[config.mk]
export PLATFORM = asap7
export DESIGN_NAME = arb_report_tx
export DESIGN_NICKNAME = d
export VERILOG_FILES = /design/src/rtl/arb_report_tx_pkg.sv /design/src/rtl/arb_report_tx_uart_tx_byte.sv /design/src/rtl/arb_report_tx.sv
export SDC_FILE = /design/constraint.sdc
export NUM_CORES = 1
export LEC_CHECK = 0
export BUFFER_PORTS_ARGS = -buffer_cell BUFx2_ASAP7_75t_R
export CORE_UTILIZATION = 27
export CORNER = TC
export DETAILED_ROUTE_END_ITERATION = 7
export PLACE_DENSITY = 0.42
export SYNTH_ARGS = -nofsm -noshare
export SYNTH_HDL_FRONTEND = slang
export SYNTH_SLANG_ARGS = --single-unit
[constraint.sdc]
# times in ps, capacitances in fF
create_clock -name clk -period 860 [get_ports clk]
set_input_delay 86 -clock clk [delete_from_list [all_inputs] [get_ports clk]]
set_output_delay 86 -clock clk [all_outputs]
set_load 0.5 [all_outputs]
[src/rtl/arb_report_tx_pkg.sv]
// Shared definitions for the arbitrage engine serial link (transmit and receive paths).
package arb_report_tx_pkg;

   localparam int DEF_CLK_FREQ = 50_000_000;
   localparam int DEF_BAUD     = 9600;

   // Packet framing bytes.
   localparam logic [7:0] HEADER = 8'hAA;
   localparam logic [7:0] FOOTER = 8'h55;

   // Trade action encodings (3 is reserved and passed through untouched).
   localparam logic [1:0] ACT_NONE  = 2'd0;
   localparam logic [1:0] ACT_BUY_A = 2'd1;
   localparam logic [1:0] ACT_BUY_B = 2'd2;

   // Clock cycles per serial bit; integer divide, remainder discarded.
   function automatic int clks_per_bit(input int clk_freq, input int baud);
      return clk_freq / baud;
   endfunction

   // Which packet byte is currently on the wire.
   typedef enum logic [2:0] {
      F_IDLE,
      F_HDR,
      F_ACT,
      F_PHI,
      F_PLO,
      F_FTR
   } frame_state_t;

   // Position inside one 8N1 character.
   typedef enum logic [1:0] {
      B_IDLE,
      B_START,
      B_DATA,
      B_STOP
   } bit_state_t;

endpackage

[src/rtl/arb_report_tx_uart_tx_byte.sv]
// 8N1 byte serializer. A start pulse while idle, or on the last clock of a stop
// bit, loads data_in and begins a new character with no idle gap. done flags
// that last stop-bit clock so the caller can chain the next byte.
module uart_tx_byte
   import arb_report_tx_pkg::*;
#(
   parameter int CLKS_PER_BIT = 5208
) (
   input  logic       clk,
   input  logic       rst,
   input  logic       start,
   input  logic [7:0] data_in,
   output logic       tx,
   output logic       done
);

   localparam int                CNT_W = (CLKS_PER_BIT > 1) ? $clog2(CLKS_PER_BIT) : 1;
   localparam logic [CNT_W-1:0] LAST  = CNT_W'(CLKS_PER_BIT - 1);

   bit_state_t       state;
   logic [CNT_W-1:0] cnt;
   logic [2:0]       idx;
   logic [7:0]       byte_q;
   logic             last_clk;
   logic             load;

   assign last_clk = (cnt == LAST);
   assign done     = (state == B_STOP) && last_clk;
   assign load     = start && ((state == B_IDLE) || done);

   // Capture the byte being framed; pure data, so it carries no reset.
   always_ff @(posedge clk) begin
      if (load) begin
         byte_q <= data_in;
      end
   end

   // Bit FSM with baud counter; tx is driven straight from this flop.
   always_ff @(posedge clk or posedge rst) begin
      if (rst) begin
         state <= B_IDLE;
         cnt   <= '0;
         idx   <= '0;
         tx    <= 1'b1;
      end else begin
         case (state)
            B_IDLE: begin
               if (start) begin
                  state <= B_START;
                  cnt   <= '0;
                  tx    <= 1'b0;
               end
            end
            B_START: begin
               if (last_clk) begin
                  state <= B_DATA;
                  cnt   <= '0;
                  idx   <= '0;
                  tx    <= byte_q[0];
               end else begin
                  cnt <= cnt + 1'b1;
               end
            end
            B_DATA: begin
               if (last_clk) begin
                  cnt <= '0;
                  if (idx == 3'd7) begin
                     state <= B_STOP;
                     tx    <= 1'b1;
                  end else begin
                     idx <= idx + 3'd1;
                     tx  <= byte_q[idx + 3'd1];
                  end
               end else begin
                  cnt <= cnt + 1'b1;
               end
            end
            B_STOP: begin
               if (last_clk) begin
                  cnt <= '0;
                  if (start) begin
                     state <= B_START;
                     tx    <= 1'b0;
                  end else begin
                     state <= B_IDLE;
                     tx    <= 1'b1;
                  end
               end else begin
                  cnt <= cnt + 1'b1;
               end
            end
            default: begin
               state <= B_IDLE;
               tx    <= 1'b1;
            end
         endcase
      end
   end

endmodule

[src/rtl/arb_report_tx.sv]
// Trade report transmitter: accepts one report, then sends the 5-byte packet
// HEADER, action, profit[15:8], profit[7:0], FOOTER as back-to-back 8N1 bytes.
module arb_report_tx
   import arb_report_tx_pkg::*;
#(
   parameter int CLK_FREQ = DEF_CLK_FREQ,
   parameter int BAUD     = DEF_BAUD
) (
   input  logic        clk,
   input  logic        rst,
   input  logic        report_valid,
   output logic        report_ready,
   input  logic [1:0]  action,
   input  logic [15:0] profit,
   output logic        uart_tx,
   output logic        busy
);

   localparam int CLKS_PER_BIT = clks_per_bit(CLK_FREQ, BAUD);

   frame_state_t fstate;
   logic [1:0]   action_q;
   logic [15:0]  profit_q;
   logic         accept;
   logic         byte_start;
   logic         byte_done;
   logic [7:0]   byte_data;

   // report_ready is only high in F_IDLE, so this also gates out reports while busy.
   assign accept = report_valid && report_ready;

   // Latch the report on the accept edge; later input changes do not matter.
   always_ff @(posedge clk) begin
      if (accept) begin
         action_q <= action;
         profit_q <= profit;
      end
   end

   // Choose the next byte and when to hand it over: the header goes out on the
   // accept edge itself, every later byte on the final clock of the previous stop bit.
   always_comb begin
      byte_start = 1'b0;
      byte_data  = HEADER;
      case (fstate)
         F_IDLE: begin
            byte_start = accept;
            byte_data  = HEADER;
         end
         F_HDR: begin
            byte_start = byte_done;
            byte_data  = {6'b0, action_q};
         end
         F_ACT: begin
            byte_start = byte_done;
            byte_data  = profit_q[15:8];
         end
         F_PHI: begin
            byte_start = byte_done;
            byte_data  = profit_q[7:0];
         end
         F_PLO: begin
            byte_start = byte_done;
            byte_data  = FOOTER;
         end
         default: begin
            byte_start = 1'b0;
            byte_data  = FOOTER;
         end
      endcase
   end

   // Frame sequencer with registered handshake outputs.
   always_ff @(posedge clk or posedge rst) begin
      if (rst) begin
         fstate       <= F_IDLE;
         busy         <= 1'b0;
         report_ready <= 1'b1;
      end else begin
         case (fstate)
            F_IDLE: begin
               if (accept) begin
                  fstate       <= F_HDR;
                  busy         <= 1'b1;
                  report_ready <= 1'b0;
               end
            end
            F_HDR: if (byte_done) fstate <= F_ACT;
            F_ACT: if (byte_done) fstate <= F_PHI;
            F_PHI: if (byte_done) fstate <= F_PLO;
            F_PLO: if (byte_done) fstate <= F_FTR;
            F_FTR: begin
               if (byte_done) begin
                  fstate       <= F_IDLE;
                  busy         <= 1'b0;
                  report_ready <= 1'b1;
               end
            end
            default: begin
               fstate       <= F_IDLE;
               busy         <= 1'b0;
               report_ready <= 1'b1;
            end
         endcase
      end
   end

   uart_tx_byte #(
      .CLKS_PER_BIT (CLKS_PER_BIT)
   ) u_ser (
      .clk     (clk),
      .rst     (rst),
      .start   (byte_start),
      .data_in (byte_data),
      .tx      (uart_tx),
      .done    (byte_done)
   );

endmodule

[asap7_excerpts/config.mk]
# Some lines of asap7/config.mk
# A value set with ?= is a default, which the design's own settings replace.
export DONT_USE_CELLS          = *x1p*_ASAP7* *xp*_ASAP7*
export DONT_USE_CELLS          += SDF* ICG*
export IO_PLACER_H             ?= M4
export IO_PLACER_V             ?= M5
export PLACE_DENSITY ?= 0.60
export MIN_ROUTING_LAYER       ?= M2
export MIN_CLK_ROUTING_LAYER   ?= M4
export MAX_ROUTING_LAYER       ?= M7
[asap7_excerpts/tech.lef]
# Some lines of asap7/lef/asap7_tech_1x_201209.lef
LAYER M1
  TYPE ROUTING ;
  DIRECTION VERTICAL ;
  PITCH 0.036 ;
  WIDTH 0.018 ;
END M1
LAYER M2
  TYPE ROUTING ;
  DIRECTION HORIZONTAL ;
  WIDTH 0.018 ;
  PITCH 0.045 0.036 ;
END M2
LAYER M3
  TYPE ROUTING ;
  DIRECTION VERTICAL ;
  PITCH 0.036 ;
  WIDTH 0.018 ;
END M3
LAYER M4
  TYPE ROUTING ;
  DIRECTION HORIZONTAL ;
  PITCH 0.048 ;
  WIDTH 0.024 ;
END M4
LAYER M5
  TYPE ROUTING ;
  DIRECTION VERTICAL ;
  PITCH 0.048 ;
  WIDTH 0.024 ;
END M5
LAYER M6
  TYPE ROUTING ;
  DIRECTION HORIZONTAL ;
  PITCH 0.064 ;
  WIDTH 0.032 ;
END M6
LAYER M7
  TYPE ROUTING ;
  DIRECTION VERTICAL ;
  PITCH 0.064 ;
  WIDTH 0.032 ;
  TYPE ROUTING ;
  DIRECTION VERTICAL ;
END M7
# Some lines of asap7/lef/asap7sc7p5t_28_R_1x_220121a.lef
SITE asap7sc7p5t
  CLASS CORE ;
  SIZE 0.054 BY 0.270 ;
END asap7sc7p5t
[asap7_excerpts/setRC.tcl]
# Some lines of asap7/setRC.tcl
# kohm/um and fF/um, for estimates until the routed wires are extracted.
set_layer_rc -layer M2 -resistance 4.62311E-02 -capacitance 1.84542E-01
set_layer_rc -layer M3 -resistance 3.63251E-02 -capacitance 1.53955E-01
set_layer_rc -layer M4 -resistance 2.03083E-02 -capacitance 1.89434E-01
set_layer_rc -layer M5 -resistance 1.93005E-02 -capacitance 1.71593E-01
set_layer_rc -layer M6 -resistance 1.18619E-02 -capacitance 1.76146E-01
set_layer_rc -layer M7 -resistance 1.25311E-02 -capacitance 1.47030E-01
set_wire_rc -signal -resistance 3.23151E-02 -capacitance 1.73323E-01
set_wire_rc -clock -resistance 5.13971E-02 -capacitance 1.44549E-01
[asap7_excerpts/cells.lib]
/* Parts of the Liberty data used for synthesis and timing (excerpt, values as in the source).
   Cells: for some kinds of gate, the type with the most total area after synthesis of the first
   run. It also covers part of the worst setup path after synthesis of the first run. Delay tables
   are given for some arcs of that path, cut to the rows and columns near its slews and loads. Where
   several tables fit an arc's edges, the slowest sets its delay; tables that set no delay on this
   path are left out. The other tables are samples, cut to their first index points. Units and
   nominal conditions, the same in each file, are given once. Other cells, attributes and tables are
   omitted. */
/* asap7/lib/NLDM/asap7sc7p5t_AO_RVT_TT_nldm_211120.lib.gz */
library (asap7sc7p5t_AO_RVT_TT_nldm_211120) {
  delay_model : table_lookup;
  capacitive_load_unit (1,ff);
  leakage_power_unit : "1pW";
  time_unit : "1ps";
  voltage_unit : "1V";
  nom_temperature : 25;
  nom_voltage : 0.7;
  operating_conditions (PVT_0P7V_25C) {
    process : 1;
    temperature : 25;
    voltage : 0.7;
  }
  cell (AO21x1_ASAP7_75t_R) {
    area : 0.08748;
    leakage_power () {
      value : 121.333;
    }
    pin (Y) {
      direction : output;
      function : "(A1 * A2) + (B)";
    }
    pin (A1) {
      direction : input;
      capacitance : 0.556025;
      rise_capacitance : 0.556025;
      fall_capacitance : 0.547479;
    }
    pin (A2) {
      direction : input;
      capacitance : 0.57002;
      rise_capacitance : 0.57002;
      fall_capacitance : 0.56961;
    }
    pin (B) {
      direction : input;
      capacitance : 0.570737;
      rise_capacitance : 0.56451;
      fall_capacitance : 0.570737;
    }
  }
}
/* asap7/lib/NLDM/asap7sc7p5t_OA_RVT_TT_nldm_211120.lib.gz */
library (asap7sc7p5t_OA_RVT_TT_nldm_211120) {
  lu_table_template (delay_template_7x7_x1) {
    variable_1 : input_net_transition;
    variable_2 : total_output_net_capacitance;
  }
  cell (OA211x2_ASAP7_75t_R) {
    area : 0.11664;
    leakage_power () {
      value : 158.446;
    }
    pin (Y) {
      direction : output;
      function : "(A1 * B * C) + (A2 * B * C)";
    }
    pin (A1) {
      direction : input;
      capacitance : 0.488092;
      rise_capacitance : 0.483123;
      fall_capacitance : 0.488092;
    }
    pin (A2) {
      direction : input;
      capacitance : 0.516908;
      rise_capacitance : 0.516651;
      fall_capacitance : 0.516908;
    }
    pin (B) {
      direction : input;
      capacitance : 0.393812;
      rise_capacitance : 0.393812;
      fall_capacitance : 0.387549;
    }
    pin (C) {
      direction : input;
      capacitance : 0.404454;
      rise_capacitance : 0.404454;
      fall_capacitance : 0.395856;
    }
  }
  cell (OAI21x1_ASAP7_75t_R) {
    area : 0.11664;
    pin (Y) {
      direction : output;
      function : "(!A1 * !A2) + (!B)";
      timing () {
        related_pin : "B";
        timing_sense : negative_unate;
        timing_type : combinational;
        when : "(!A1 * A2)";
        cell_rise (delay_template_7x7_x1) {
          index_1 ("10, 20");
          index_2 ("0.72, 1.44, 2.88");
          values ( \
            "7.60253, 9.22537, 12.1412", \
            "10.0604, 12.2765, 15.8883" \
          );
        }
      }
    }
    pin (A1) {
      direction : input;
      capacitance : 1.1124;
      rise_capacitance : 1.1124;
      fall_capacitance : 1.09705;
    }
    pin (A2) {
      direction : input;
      capacitance : 0.952497;
      rise_capacitance : 0.952497;
      fall_capacitance : 0.952422;
    }
    pin (B) {
      direction : input;
      capacitance : 1.25069;
      rise_capacitance : 1.24855;
      fall_capacitance : 1.25069;
    }
  }
}
/* asap7/lib/NLDM/asap7sc7p5t_SEQ_RVT_TT_nldm_220123.lib */
library (asap7sc7p5t_SEQ_RVT_TT_nldm_220123) {
  lu_table_template (delay_template_7x7) {
    variable_1 : input_net_transition;
    variable_2 : total_output_net_capacitance;
  }
  power_lut_template (passive_power_template_7x1) {
    variable_1 : input_transition_time;
  }
  cell (DFFASRHQNx1_ASAP7_75t_R) {
    area : 0.37908;
    leakage_power () {
      value : 288.555;
    }
    pin (QN) {
      direction : output;
      function : "IQN";
      timing () {
        related_pin : "CLK";
        timing_sense : non_unate;
        timing_type : rising_edge;
        cell_fall (delay_template_7x7) {
          index_1 ("5, 10, 20");
          index_2 ("2.88, 5.76");
          values ( \
            "67.2161, 80.6453", \
            "68.9454, 82.3745", \
            "72.3062, 85.7377" \
          );
        }
      }
    }
    pin (CLK) {
      direction : input;
      capacitance : 0.462899;
      rise_capacitance : 0.462899;
      fall_capacitance : 0.461096;
      internal_power () {
        when : "(!D * !RESETN * !SETN * !QN)";
        rise_power (passive_power_template_7x1) {
          index_1 ("5, 10");
          values ( \
            "0.267014, 0.264108" \
          );
        }
      }
    }
    pin (D) {
      direction : input;
      capacitance : 0.561679;
      rise_capacitance : 0.561679;
      fall_capacitance : 0.558755;
    }
    pin (RESETN) {
      direction : input;
      capacitance : 0.73979;
      rise_capacitance : 0.73979;
      fall_capacitance : 0.737324;
    }
    pin (SETN) {
      direction : input;
      capacitance : 1.07945;
      rise_capacitance : 1.07724;
      fall_capacitance : 1.07945;
    }
    ff (IQN,IQNN) {
      clear : "!SETN";
      clocked_on : "CLK";
      next_state : "!D";
      preset : "!RESETN";
    }
  }
}
/* asap7/lib/NLDM/asap7sc7p5t_SIMPLE_RVT_TT_nldm_211120.lib.gz */
library (asap7sc7p5t_SIMPLE_RVT_TT_nldm_211120) {
  lu_table_template (delay_template_7x7_x1) {
    variable_1 : input_net_transition;
    variable_2 : total_output_net_capacitance;
  }
  cell (NOR2x1_ASAP7_75t_R) {
    area : 0.08748;
    leakage_power () {
      value : 82.0628;
    }
    pin (Y) {
      direction : output;
      function : "(!A * !B)";
    }
    pin (A) {
      direction : input;
      capacitance : 1.00136;
      rise_capacitance : 0.963743;
      fall_capacitance : 1.00136;
    }
    pin (B) {
      direction : input;
      capacitance : 1.01718;
      rise_capacitance : 1.01718;
      fall_capacitance : 1.01471;
    }
  }
  cell (OR3x1_ASAP7_75t_R) {
    area : 0.08748;
    pin (Y) {
      direction : output;
      function : "(A) + (B) + (C)";
      timing () {
        related_pin : "A";
        timing_sense : positive_unate;
        timing_type : combinational;
        cell_fall (delay_template_7x7_x1) {
          index_1 ("40, 80, 160");
          index_2 ("0.72, 1.44");
          values ( \
            "35.1281, 38.7962", \
            "43.2963, 47.0516", \
            "55.0486, 59.0514" \
          );
        }
      }
    }
    pin (A) {
      direction : input;
      capacitance : 0.591509;
      rise_capacitance : 0.591509;
      fall_capacitance : 0.589412;
    }
    pin (B) {
      direction : input;
      capacitance : 0.553062;
      rise_capacitance : 0.541743;
      fall_capacitance : 0.553062;
    }
    pin (C) {
      direction : input;
      capacitance : 0.553348;
      rise_capacitance : 0.540973;
      fall_capacitance : 0.553348;
    }
  }
  cell (OR4x1_ASAP7_75t_R) {
    area : 0.10206;
    pin (Y) {
      direction : output;
      function : "(A) + (B) + (C) + (D)";
      timing () {
        related_pin : "D";
        timing_sense : positive_unate;
        timing_type : combinational;
        cell_fall (delay_template_7x7_x1) {
          index_1 ("20, 40, 80");
          index_2 ("0.72, 1.44, 2.88");
          values ( \
            "39.549, 43.6281, 50.2253", \
            "42.9612, 47.0284, 53.5922", \
            "47.8582, 52.0525, 58.8766" \
          );
        }
      }
    }
    pin (A) {
      direction : input;
      capacitance : 0.596175;
      rise_capacitance : 0.596175;
      fall_capacitance : 0.592498;
    }
    pin (B) {
      direction : input;
      capacitance : 0.551855;
      rise_capacitance : 0.541074;
      fall_capacitance : 0.551855;
    }
    pin (C) {
      direction : input;
      capacitance : 0.547777;
      rise_capacitance : 0.537029;
      fall_capacitance : 0.547777;
    }
    pin (D) {
      direction : input;
      capacitance : 0.567232;
      rise_capacitance : 0.554792;
      fall_capacitance : 0.567232;
    }
  }
  cell (OR5x1_ASAP7_75t_R) {
    area : 0.11664;
    pin (Y) {
      direction : output;
      function : "(A) + (B) + (C) + (D) + (E)";
      timing () {
        related_pin : "E";
        timing_sense : positive_unate;
        timing_type : combinational;
        cell_fall (delay_template_7x7_x1) {
          index_1 ("10, 20");
          index_2 ("2.88, 5.76");
          values ( \
            "58.3369, 70.1981", \
            "60.2208, 72.0801" \
          );
        }
      }
    }
    pin (A) {
      direction : input;
      capacitance : 0.516661;
      rise_capacitance : 0.516661;
      fall_capacitance : 0.515297;
    }
    pin (B) {
      direction : input;
      capacitance : 0.469667;
      rise_capacitance : 0.458156;
      fall_capacitance : 0.469667;
    }
    pin (C) {
      direction : input;
      capacitance : 0.468006;
      rise_capacitance : 0.456165;
      fall_capacitance : 0.468006;
    }
    pin (D) {
      direction : input;
      capacitance : 0.468636;
      rise_capacitance : 0.457041;
      fall_capacitance : 0.468636;
    }
    pin (E) {
      direction : input;
      capacitance : 0.505944;
      rise_capacitance : 0.493509;
      fall_capacitance : 0.505944;
    }
  }
}
# [Cells and area after synthesis of the first run, for the excerpt's cell types]
[synth_cells_by_type] cell_type="DFFASRHQNx1" count=24 area_um2=9.098
[synth_cells_by_type] cell_type="AO21x1" count=43 area_um2=3.762
[synth_cells_by_type] cell_type="NOR2x1" count=23 area_um2=2.012
[synth_cells_by_type] cell_type="OA211x2" count=17 area_um2=1.983
[synth_cells_by_type] cell_type="OAI21x1" count=11 area_um2=1.283
[synth_cells_by_type] cell_type="OR3x1" count=13 area_um2=1.137
[synth_cells_by_type] cell_type="OR4x1" count=6 area_um2=0.612
[synth_cells_by_type] cell_type="OR5x1" count=5 area_um2=0.583
[synth_cells_by_type] cell_type="types not in the excerpt (29)" count=169 area_um2=21.097
[synth_cells_by_type] cell_type="all cells" count=311 area_um2=41.568

# [Slew, load and delay along the worst setup path after synthesis of the first run]
# OpenSTA, ideal clock, no wires.
[synth_path_start] path_kind="register to register" launch_clk_at_ps=0.0
[synth_arcs] cell_type="DFFASRHQNx1" arc="CLK -> QN" edges="rise -> fall" in_slew_ps=0.0 fanout=5 output_load_fF=4.32 arc_delay_ps=72.2 t_out_ps=72.2
[synth_arcs] cell_type="OR3x1" arc="A -> Y" edges="fall -> fall" in_slew_ps=47.3 fanout=2 output_load_fF=1.08 arc_delay_ps=38.4 t_out_ps=110.6
[synth_arcs] cell_type="OR5x1" arc="E -> Y" edges="fall -> fall" in_slew_ps=15.2 fanout=6 output_load_fF=3.22 arc_delay_ps=60.7 t_out_ps=171.3
[synth_arcs] cell_type="OR4x2" arc="C -> Y" edges="fall -> fall" in_slew_ps=33.9 fanout=6 output_load_fF=4.51 arc_delay_ps=59.4 t_out_ps=230.8
[synth_arcs] cell_type="OR4x1" arc="D -> Y" edges="fall -> fall" in_slew_ps=28.3 fanout=1 output_load_fF=1.25 arc_delay_ps=44.0 t_out_ps=274.7
[synth_arcs] cell_type="OAI21x1" arc="B -> Y" edges="fall -> rise" in_slew_ps=18.3 fanout=1 output_load_fF=0.56 arc_delay_ps=9.2 t_out_ps=283.9
[synth_path_end] arrival_ps=283.9 t_required_ps=833.6 path_slack_ps=549.7

==> results.json, run 1 <==
{
  "status": "completed",
  "regToRegSetupSlack_ps": 509,
  "core_um2": 150,
  "post-cts-setup-buffers": 0,
  "rr_worst_depth": 5,
  "die_y_um": 14.4,
  "grt_pass1_vias": 2669,
  "hold_class": "in2reg",
  "ctsHoldBuffers": 0,
  "clkSinkCount": 50,
  "die_area_um2": 208,
  "antenna_left": 0,
  "drive_above_1_share_pct": 27.4,
  "m3_length_um": 385,
  "drc": 0,
  "grt_max_degree": 37,
  "yosysSeqAreaShare_pct": 40.1,
  "clock.fmax_ghz": 2.85,
  "cts_made_buffers": 5,
  "whs_ps": 38.3,
  "drt_pass1_iterations": 3,
  "final_core_utilization_pct": 31.1,
  "placed_area_um2": 45.7,
  "pin_count": 24,
  "grt_util_all_layers_pct": 5.19,
  "power_leakage_nw": 40.9,
  "vias": 2935,
  "post_cts_resized": 0,
  "path_class": "reg2reg",
  "whs_path_depth": 2,
  "portBuffers": 23,
  "cts_max_path_buffers": 2,
  "htreeDepth": 2,
  "hpwl_um": 613,
  "wl_m2_um": 398,
  "layout.nets": 370,
  "power.total_mw": 0.0980,
  "cts_root_buf": "BUFx4",
  "drt-initial-drc-count": 83,
  "period_needed_ps": 351,
  "grt_pass1_wl_mm": 1.38,
  "std_cell_rows": 45,
  "layout.cells.non_filler": 440,
  "syn_avg_cell_area_um2": 0.134,
  "grt.overflow.total": 0,
  "setup_violations": 0,
  "setup_slack_ps": 509,
  "synth_cell_types": 37,
  "slew_viol_final": 0,
  "syn_area_um2": 41.6,
  "netlist_instances": 311,
  "place_inst": 432,
  "hold_viol_final": 0,
  "initial_utilization_pct": 27.7,
  "fin_skew_ps": 5.20,
  "final_area_um2": 46.8,
  "rsz0062_at_grt": "no",
  "finalCritPeriodShare_pct": 40.8,
  "cts_tree": "done",
  "power_density_nw_per_um2": 2100,
  "fp.dieW_um": 14.4,
  "clkLatencyLatePin_ps": 62,
  "worstPathRequired_ps": 910,
  "pre_cts_slack_ps": 510,
  "crit_fanout": 11,
  "max_slew_margin_pct": 48.4,
  "cp-end-kind": "flop",
  "routed_wl_um": 861,
  "ys_ff_latch": 50,
  "tns_ps": 0,
  "cts.clk_slew.worst_paths_ps": 34,
  "critical_path_arrival_ps": 401,
  "place_congestion": 0.517,
  "diodes": 0,
  "yosys_warnings": 1,
  "async_flop_share_pct": 48.0,
  "wl_per_cell_um": 1.96,
  "worst_pin_slew_ps": 165,
  "wl_m4_um": 55,
  "vias_per_cell": 6.67,
  "vdd_drop_max_mv": 0.809,
  "start_kind": "flop",
  "synthFlopType": "DFFHQNx1",
  "area_growth_pct": 12.6,
  "max_cap_viol_count": 0
}
-- sequential cells by signal, indices dropped and copies added (netlist names) --
signal        count
profit_q         16
report_ready      1
u_ser.cnt        13
u_ser.byte_q      8
u_ser.state       2
u_ser.idx         3
u_ser.tx          1
fstate            3
action_q          2
busy              1
-- cell usage in the layout, fill, tap and decap left out, types with 5 or more instances in the layout --
master and instances:
AO21x1 43, INVx1 28, DFFHQNx1 26, DFFASRHQNx1 24, TIEHIx1 24, NOR2x1 23, BUFx2 23, OA211x2 17
AND2x2 16, NAND2x1 14, OA21x2 14, OR3x1 13, OAI21x1 11, AND3x1 9, AOI21x1 8, OR4x1 6
AND4x1 6, OR5x1 5, BUFx4 5
-- where the power goes --
part / leakage, nW / switching, mW / internal [mW]
combinational: 30.8 / 0.00187 / 0.00129
clock: 1.05 / 0.0270 / 0.0132
sequential: 9.14 / 0 / 0.0546
total: 40.9 / 0.0289 / 0.0691
-- worst max-delay path, stage by stage, from the launching register on --
cell and delay, ps:
DFFASRHQNx1 102, INVx1 65, XNOR2x2 49, AND4x1 40, OAI21x1 50, AO21x1 30
-- synthesized netlist by cell type, types with 4 or more instances --
| cell type | instances | share of area, % |
|---|---|---|
| OR5x1 | 5 | 1.4 |
| INVx1 | 28 | 2.9 |
| BUFx2 | 15 | 2.6 |
| DFFASRHQNx1 | 24 | 22 |
| AND3x1 | 9 | 1.9 |
| OA211x2 | 17 | 4.8 |
| AND2x2 | 16 | 3.4 |
| NOR2x1 | 23 | 4.8 |
| NAND2x1 | 14 | 2.9 |
| AOI21x1 | 8 | 2.2 |
| AO21x1 | 43 | 9.0 |
| AND4x1 | 6 | 1.5 |
| OR2x2 | 4 | 0.84 |
| OR4x1 | 6 | 1.5 |
| OAI21x1 | 11 | 3.1 |
| OA21x2 | 14 | 3.4 |
| OR3x1 | 13 | 2.7 |
| DFFHQNx1 | 26 | 18 |
-- path summary, 6_finish.rpt --
path,start,end
setup / recovery,fstate[2],u_ser.byte_q[5]
hold / removal,profit[0],profit_q[0]
setup reg to reg,fstate[2],u_ser.byte_q[5]
hold reg to reg,u_ser.byte_q[0],u_ser.byte_q[0]
max in group asynchronous,rst,u_ser.tx
min in group asynchronous,rst,u_ser.cnt[2]
-- cell type report --
type	count	area, um2
fill	734	103
multi-input combinational	216	22.4
sequential	50	16.7
tap	90	2.62
timing repair buffer	24	1.76
inverter	28	1.22
tie	24	1.05
clock inverter	3	0.554
clock buffer	5	0.510
-- kinds of logic after synthesis --
group	Yosys count	share of synthesized area, %
compound gates	109	28.9
simple gates	104	23.8
flops	50	40.1
buf+inv	44	5.93
xor+xnor	3	1.16
other cells	1	0.105
-- metal layers --
| layer | part of all wire, % | track usage [%] |
|---|---|---|
| M2 | 46 | 13.1 |
| M3 | 45 | 8.97 |
| M4 | 6.4 | 1.89 |
| M5 | 2.4 | 1.56 |
| M6 | 0 | 0 |
| M7 | 0 | 0 |
(Power assumes the default switching activity.)
==> run 2: changes to the inputs <==
==> constraint.sdc (replaced) <==
# times in ps, capacitances in fF
create_clock -name clk -period 330 [get_ports clk]
set_input_delay 33 -clock clk [delete_from_list [all_inputs] [get_ports clk]]
set_output_delay 33 -clock clk [all_outputs]
set_load 0.5 [all_outputs]
==> results.json, run 2 (same netlist as run 1, synthesis figures left out) <==
{
  "cts_tree": "done",
  "worst_pin_slew_ps": 108,
  "cts.clk_slew.worst_paths_ps": 31,
  "pin_count": 24,
  "std_cell_rows": 45,
  "grt_pass1_wl_mm": 1.40,
  "grtUsagem3_pct": 9.05,
  "core_um2": 150,
  "rr_worst_depth": 5,
  "path_class": "reg2reg",
  "cts_root_buf": "BUFx4",
  "drive_above_1_share_pct": 34.2,
  "path_buf_inv": 0,
  "fp.dieW_um": 14.4,
  "power_frac_comb_pct": 4.4,
  "hold_viol_final": 0,
  "place_congestion": 0.503,
  "cp-end-kind": "flop",
  "slew_viol_final": 0,
  "drt-initial-drc-count": 80,
  "crit_fanout": 6,
  "p_seq_share_pct": 50.4,
  "start_kind": "flop",
  "vdd_drop_max_mv": 2.50,
  "setup_violations": 0,
  "drt_pass1_iterations": 3,
  "diodes": 0,
  "antenna_left": 0,
  "die_y_um": 14.4,
  "portBuffers": 23,
  "regToRegSetupSlack_ps": 25,
  "grt_pass1_vias": 2823,
  "cts_made_buffers": 5,
  "grt_util_all_layers_pct": 5.23,
  "fin_skew_ps": 4.06,
  "wl_per_cell_um": 1.81,
  "largest_register_ffs": 16,
  "biggestRegsByFlops": "profit_q: 16 flops, u_ser.cnt: 13 flops, u_ser.byte_q: 8 flops",
  "power_density_nw_per_um2": 5670,
  "post-cts-setup-buffers": 0,
  "final_core_utilization_pct": 33.2,
  "clock.fmax_ghz": 3.28,
  "min_to": "profit_q[13]",
  "cts_max_path_buffers": 2,
  "sw_frac_of_total_pct": 24.2,
  "drc": 0,
  "final_cell_mix": "AO21x1 (43), BUFx2 (43), INVx1 (28)",
  "whs_path_depth": 3,
  "clkLatencyLatePin_ps": 61,
  "use_m2_pct": 13.2,
  "largest_register": "profit_q",
  "critical_path_arrival_ps": 351,
  "r2r_start": "u_ser.cnt[0]",
  "period_needed_ps": 305,
  "area_growth_pct": 19.9,
  "worstHoldStart": "profit[13]",
  "hold_class": "in2reg",
  "r2r-end": "fstate[1]",
  "clkPwrFrac_pct": 45.2,
  "crit_family": "simple AND/OR/NAND/NOR gates",
  "tns_ps": 0,
  "power.internal_mw": 0.214,
  "htreeDepth": 2,
  "grt.overflow.total": 0,
  "m4_usage_pct": 1.88,
  "routed_wl_um": 860,
  "grt_max_degree": 36,
  "power_switching_mw": 0.0683,
  "hpwl_um": 639,
  "max_stage_delay_ps": 65,
  "status": "completed",
  "layout.nets": 406,
  "rsz0062_at_grt": "no",
  "max_cap_viol_count": 0,
  "initial_utilization_pct": 27.7,
  "power_leakage_nw": 46.2,
  "ctsHoldBuffers": 20,
  "clkSinkCount": 50,
  "gr-max-usage-layer": "M2",
  "vias_per_cell": 6.40,
  "post_cts_resized": 0,
  "worstPathRequired_ps": 376,
  "max_slew_margin_pct": 66.2,
  "path_cells": "OR3x1 > OR5x1 > OR4x2 > OAI21x1 > AND3x2",
  "vias": 3046,
  "die_area_um2": 208,
  "finalCritPeriodShare_pct": 92.5,
  "cp_slowest_cell": "OR5x1"
}
==> run 2: changes by cell type in the layout (fill, tap and decap cells not counted), sizes merged <==
cell     delta
BUF        +38
CKINVDC     -1
INV         -1
==> run 2: area by class of cell <==
class | count | area [um2]
tap | 90 | 2.62
clock inverter | 1 | 0.117
multi-input combinational | 216 | 22.4
sequential | 50 | 16.7
inverter | 28 | 1.22
tie | 24 | 1.05
clock buffer | 7 | 1.06
timing repair buffer | 60 | 4.68
fill | 758 | 100
==> run 2: worst min-delay path, stage by stage <==
cell	delay, ps
BUFx2	15
BUFx2	17
AO21x1	19
==> run 2: metrics by stage <==
| stage | worst slack [ps] | cells | hold slack, ps | power, mW | cell area [um2] |
|---|---|---|---|---|---|
| after detailed placement | 24.8 | 448 | 53.4 | 0.157 | 47.2 |
| after global routing | 16.7 | 476 | 0.579 | 0.291 | 49.8 |
| after global placement | 28.1 | 448 | 53.3 | 0.157 | 47.2 |
| after CTS | 24.6 | 476 | 2.19 | 0.286 | 49.8 |
| after floorplan | 19.7 | 334 | 41.2 | 0.152 | 42.6 |
| final | 24.7 | 476 | 4.60 | 0.283 | 49.8 |
==> run 2: power groups by stage <==
| stage | clock network [mW] | registers, mW | logic, mW |
|---|---|---|---|
| floorplan | 0 | 0.148 | 0.00331 |
| detailed placement | 0 | 0.148 | 0.00862 |
| global placement | 0 | 0.148 | 0.00863 |
| global route | 0.136 | 0.142 | 0.0133 |
| CTS | 0.131 | 0.142 | 0.0125 |
| finish | 0.128 | 0.142 | 0.0124 |
==> run 2: how the worst max path moves through the flow <==
stage | start | to | slack, ps | cells past startpoint
5_1_grt | u_ser.cnt[0] | u_ser.byte_q[4] | 17 | 6
6_report | u_ser.cnt[0] | fstate[1] | 25 | 5
3_5_place_dp | u_ser.cnt[0] | u_ser.byte_q[6] | 25 | 6
3_3_place_gp | u_ser.cnt[0] | fstate[1] | 28 | 5
4_1_cts | u_ser.cnt[0] | fstate[1] | 25 | 5
2_1_floorplan | u_ser.cnt[2] | fstate[2] | 20 | 5
==> run 2: per-layer routing <==
| metal | wire (um) | part of all wire (%) |
|---|---|---|
| M7 | 0 | 0 |
| M6 | 0 | 0 |
| M5 | 24 | 2.8 |
| M4 | 45 | 5.2 |
| M3 | 382 | 44 |
| M2 | 408 | 47 |
==> run 3: changes to the inputs <==
--- a/config.mk
+++ b/config.mk
@@ -12,4 +12,6 @@
 export PLACE_DENSITY = 0.42
 export SYNTH_ARGS = -nofsm -noshare
 export SYNTH_HDL_FRONTEND = slang
+export SYNTH_HIERARCHICAL = 1
+export SYNTH_MINIMUM_KEEP_SIZE = 0
 export SYNTH_SLANG_ARGS = --single-unit
==> results.json, run 3 <==
{
  "status": "finished, violations left",
  "failed_checks": "setup timing",
  "grt_util_all_layers_pct": 5.18,
  "final_cell_mix": "BUFx2 (43), AO21x1 (42), INVx1 (33)",
  "hold_class": "in2reg",
  "start_kind": "flop",
  "place_congestion": 0.516,
  "fin_skew_ps": 4.58,
  "hpwl_um": 611,
  "cts_max_path_buffers": 2,
  "ys_top_cells_by_area": "DFFASRHQNx1 (22%), DFFHQNx1 (18%), AO21x1 (8.9%)",
  "syn_avg_cell_area_um2": 0.133,
  "cts_root_buf": "BUFx4",
  "async_flop_share_pct": 48.0,
  "cp_slowest_cell": "DFFASRHQNx1",
  "cts.clk_slew.worst_paths_ps": 30,
  "yosys.area.top_type": "DFFASRHQNx1",
  "layout.nets": 426,
  "worstPathRequired_ps": 386,
  "vias": 3089,
  "wl_m4_um": 51,
  "diodes": 0,
  "syn_area_um2": 42.2,
  "core_um2": 151,
  "netlist_instances": 317,
  "crit_fanout": 7,
  "slew_viol_final": 0,
  "drive_above_1_share_pct": 39.9,
  "ys_top_cells_by_count": "AO21x1 (43), INVx1 (35), DFFHQNx1 (26)",
  "cp-end-kind": "flop",
  "initial_utilization_pct": 27.9,
  "synth_cell_types": 39,
  "max_cap_viol_count": 0,
  "die_y_um": 14.5,
  "power_density_nw_per_um2": 7280,
  "setup_violations": 20,
  "biggestRegsByFlops": "profit_q: 16 flops, u_ser/cnt: 13 flops, u_ser/byte_q: 8 flops",
  "max_stage_delay_ps": 69,
  "hold_viol_final": 0,
  "critical_path_arrival_ps": 418,
  "wl_per_cell_um": 1.69,
  "clkLatencyLatePin_ps": 61,
  "tns_ps": -444,
  "synthFlopType": "DFFHQNx1",
  "grt_pass1_vias": 2793,
  "std_cell_rows": 45,
  "die_area_um2": 210,
  "wl_m2_um": 362,
  "vdd_drop_max_mv": 1.86,
  "setup_slack_ps": -31.3,
  "layout.cells.non_filler": 496,
  "crit_family": "compound AO/OA/AOI/OAI gates",
  "clock.fmax_ghz": 2.77,
  "cpMostUsedCell": "OA211x2",
  "power.total_mw": 0.375,
  "fp.dieW_um": 14.5,
  "synth.most_common_cell": "AO21x1",
  "final_common_cell": "BUFx2",
  "portBuffers": 23,
  "period_needed_ps": 361,
  "yosys_warnings": 33,
  "largest_register_ffs": 16,
  "largest_register": "profit_q",
  "synth_top_area_share_pct": 21.6,
  "cts_tree": "done",
  "routed_wl_um": 839,
  "area_growth_pct": 22.2,
  "clkSinkCount": 50,
  "cts_made_buffers": 5,
  "drt-initial-drc-count": 100,
  "place_inst": 463,
  "m3_length_um": 410,
  "drt_pass1_iterations": 3,
  "drc": 0,
  "grt_pass1_wl_mm": 1.39,
  "top_layer": "M5",
  "path_cells": "NAND3x1 > OR5x1 > OR2x6 > NOR3x2 > OA211x2 > AO21x2 > BUFx6f > AO21x1 > OA211x2 > AO221x2",
  "max_slew_margin_pct": 66.5,
  "nFillCells": 754,
  "worst_pin_slew_ps": 107,
  "power_leakage_nw": 43.5,
  "pin_count": 24,
  "grt_max_degree": 38,
  "finalCritPeriodShare_pct": 109,
  "path_buf_inv": 1,
  "path_class": "reg2reg",
  "vias_per_cell": 6.23,
  "ys_ff_latch": 50,
  "htreeDepth": 2,
  "antenna_left": 0,
  "final_core_utilization_pct": 34.1,
  "rsz0062_at_grt": "yes",
  "yosysSeqAreaShare_pct": 39.6,
  "grt.overflow.total": 0
}
## run 3: final timing paths
kind / slack, ps / depth (start not counted) / from / to
setup / recovery: -31 / 10 / u_ser/cnt[7] / u_ser/byte_q[7]
hold / removal: 6 / 3 / profit[12] / profit_q[12]
setup reg to reg: -31 / 10 / u_ser/cnt[7] / u_ser/byte_q[7]
hold reg to reg: 70 / 2 / action_q[0] / action_q[0]
max in group asynchronous: 279 / 4 / rst / u_ser/tx
min in group asynchronous: 10 / 4 / rst / busy
## run 3: repair_timing
| item | 4_1_cts | 5_1_grt |
|---|---|---|
| hold buffers | 20 | 0 |
| setup buffers | 3 | 2 |
| hold endpoints to repair | 41 | 0 |
| setup endpoints to repair | 23 | 23 |
| pin swaps | 4 | 4 |
| gates resized for setup | 4 | 2 |
## run 3: cells by family (layout without fill, tap and decap cells)
family / after synthesis / count (layout) / share of synthesized area (%)
flops: 50 / 50 / 39.6
simple gates: 96 / 96 / 21.6
compound gates: 111 / 111 / 28.8
other cells: 2 / 24 / 0.208
buf+inv: 55 / 122 / 8.65
xor+xnor: 3 / 3 / 1.14
## run 3: tightest hold or removal path, cell delays in order
cell,delay [ps]
BUFx2,15
BUFx2,17
AO21x1,19
## run 3: per-layer routing
metal  up-vias  global-route usage, %
M7           -                      0
M6           0                      0
M5           0                   1.30
M4          14                   2.06
M3          99                   10.0
M2        1710                   11.8
M1        1266                      -
## run 3: where the power goes
group / leakage, nW / internal, mW / switching (mW) / total [mW]
registers: 9.67 / 0.171 / 0.0119 / 0.183
clock network: 0.895 / 0.0386 / 0.0602 / 0.0988
logic: 32.9 / 0.0488 / 0.0444 / 0.0933
total: 43.5 / 0.259 / 0.117 / 0.375
## run 3: stage by stage
stage | cell area [um2] | hold slack [ps] | setup WS, ps
after floorplan | 43.6 | 23.1 | -55.2
after global placement | 48.5 | 45.4 | -28.8
after detailed placement | 48.5 | 45.5 | -33.7
after CTS | 51.2 | 3.54 | -29.2
after global routing | 51.5 | 2.08 | -40.0
final | 51.5 | 6.09 | -31.3
## run 3: layout make-up
| class | instances | area [um2] | share of cell area [%] |
|---|---|---|---|
| multi-input combinational | 210 | 22.3 | 43.2 |
| tap | 90 | 2.62 | 5.09 |
| sequential | 50 | 16.7 | 32.4 |
| timing repair buffer | 77 | 6.40 | 12.4 |
| inverter | 37 | 1.71 | 3.31 |
| tie | 24 | 1.05 | 2.04 |
| clock buffer | 7 | 0.700 | 1.36 |
| clock inverter | 1 | 0.0729 | 0.142 |
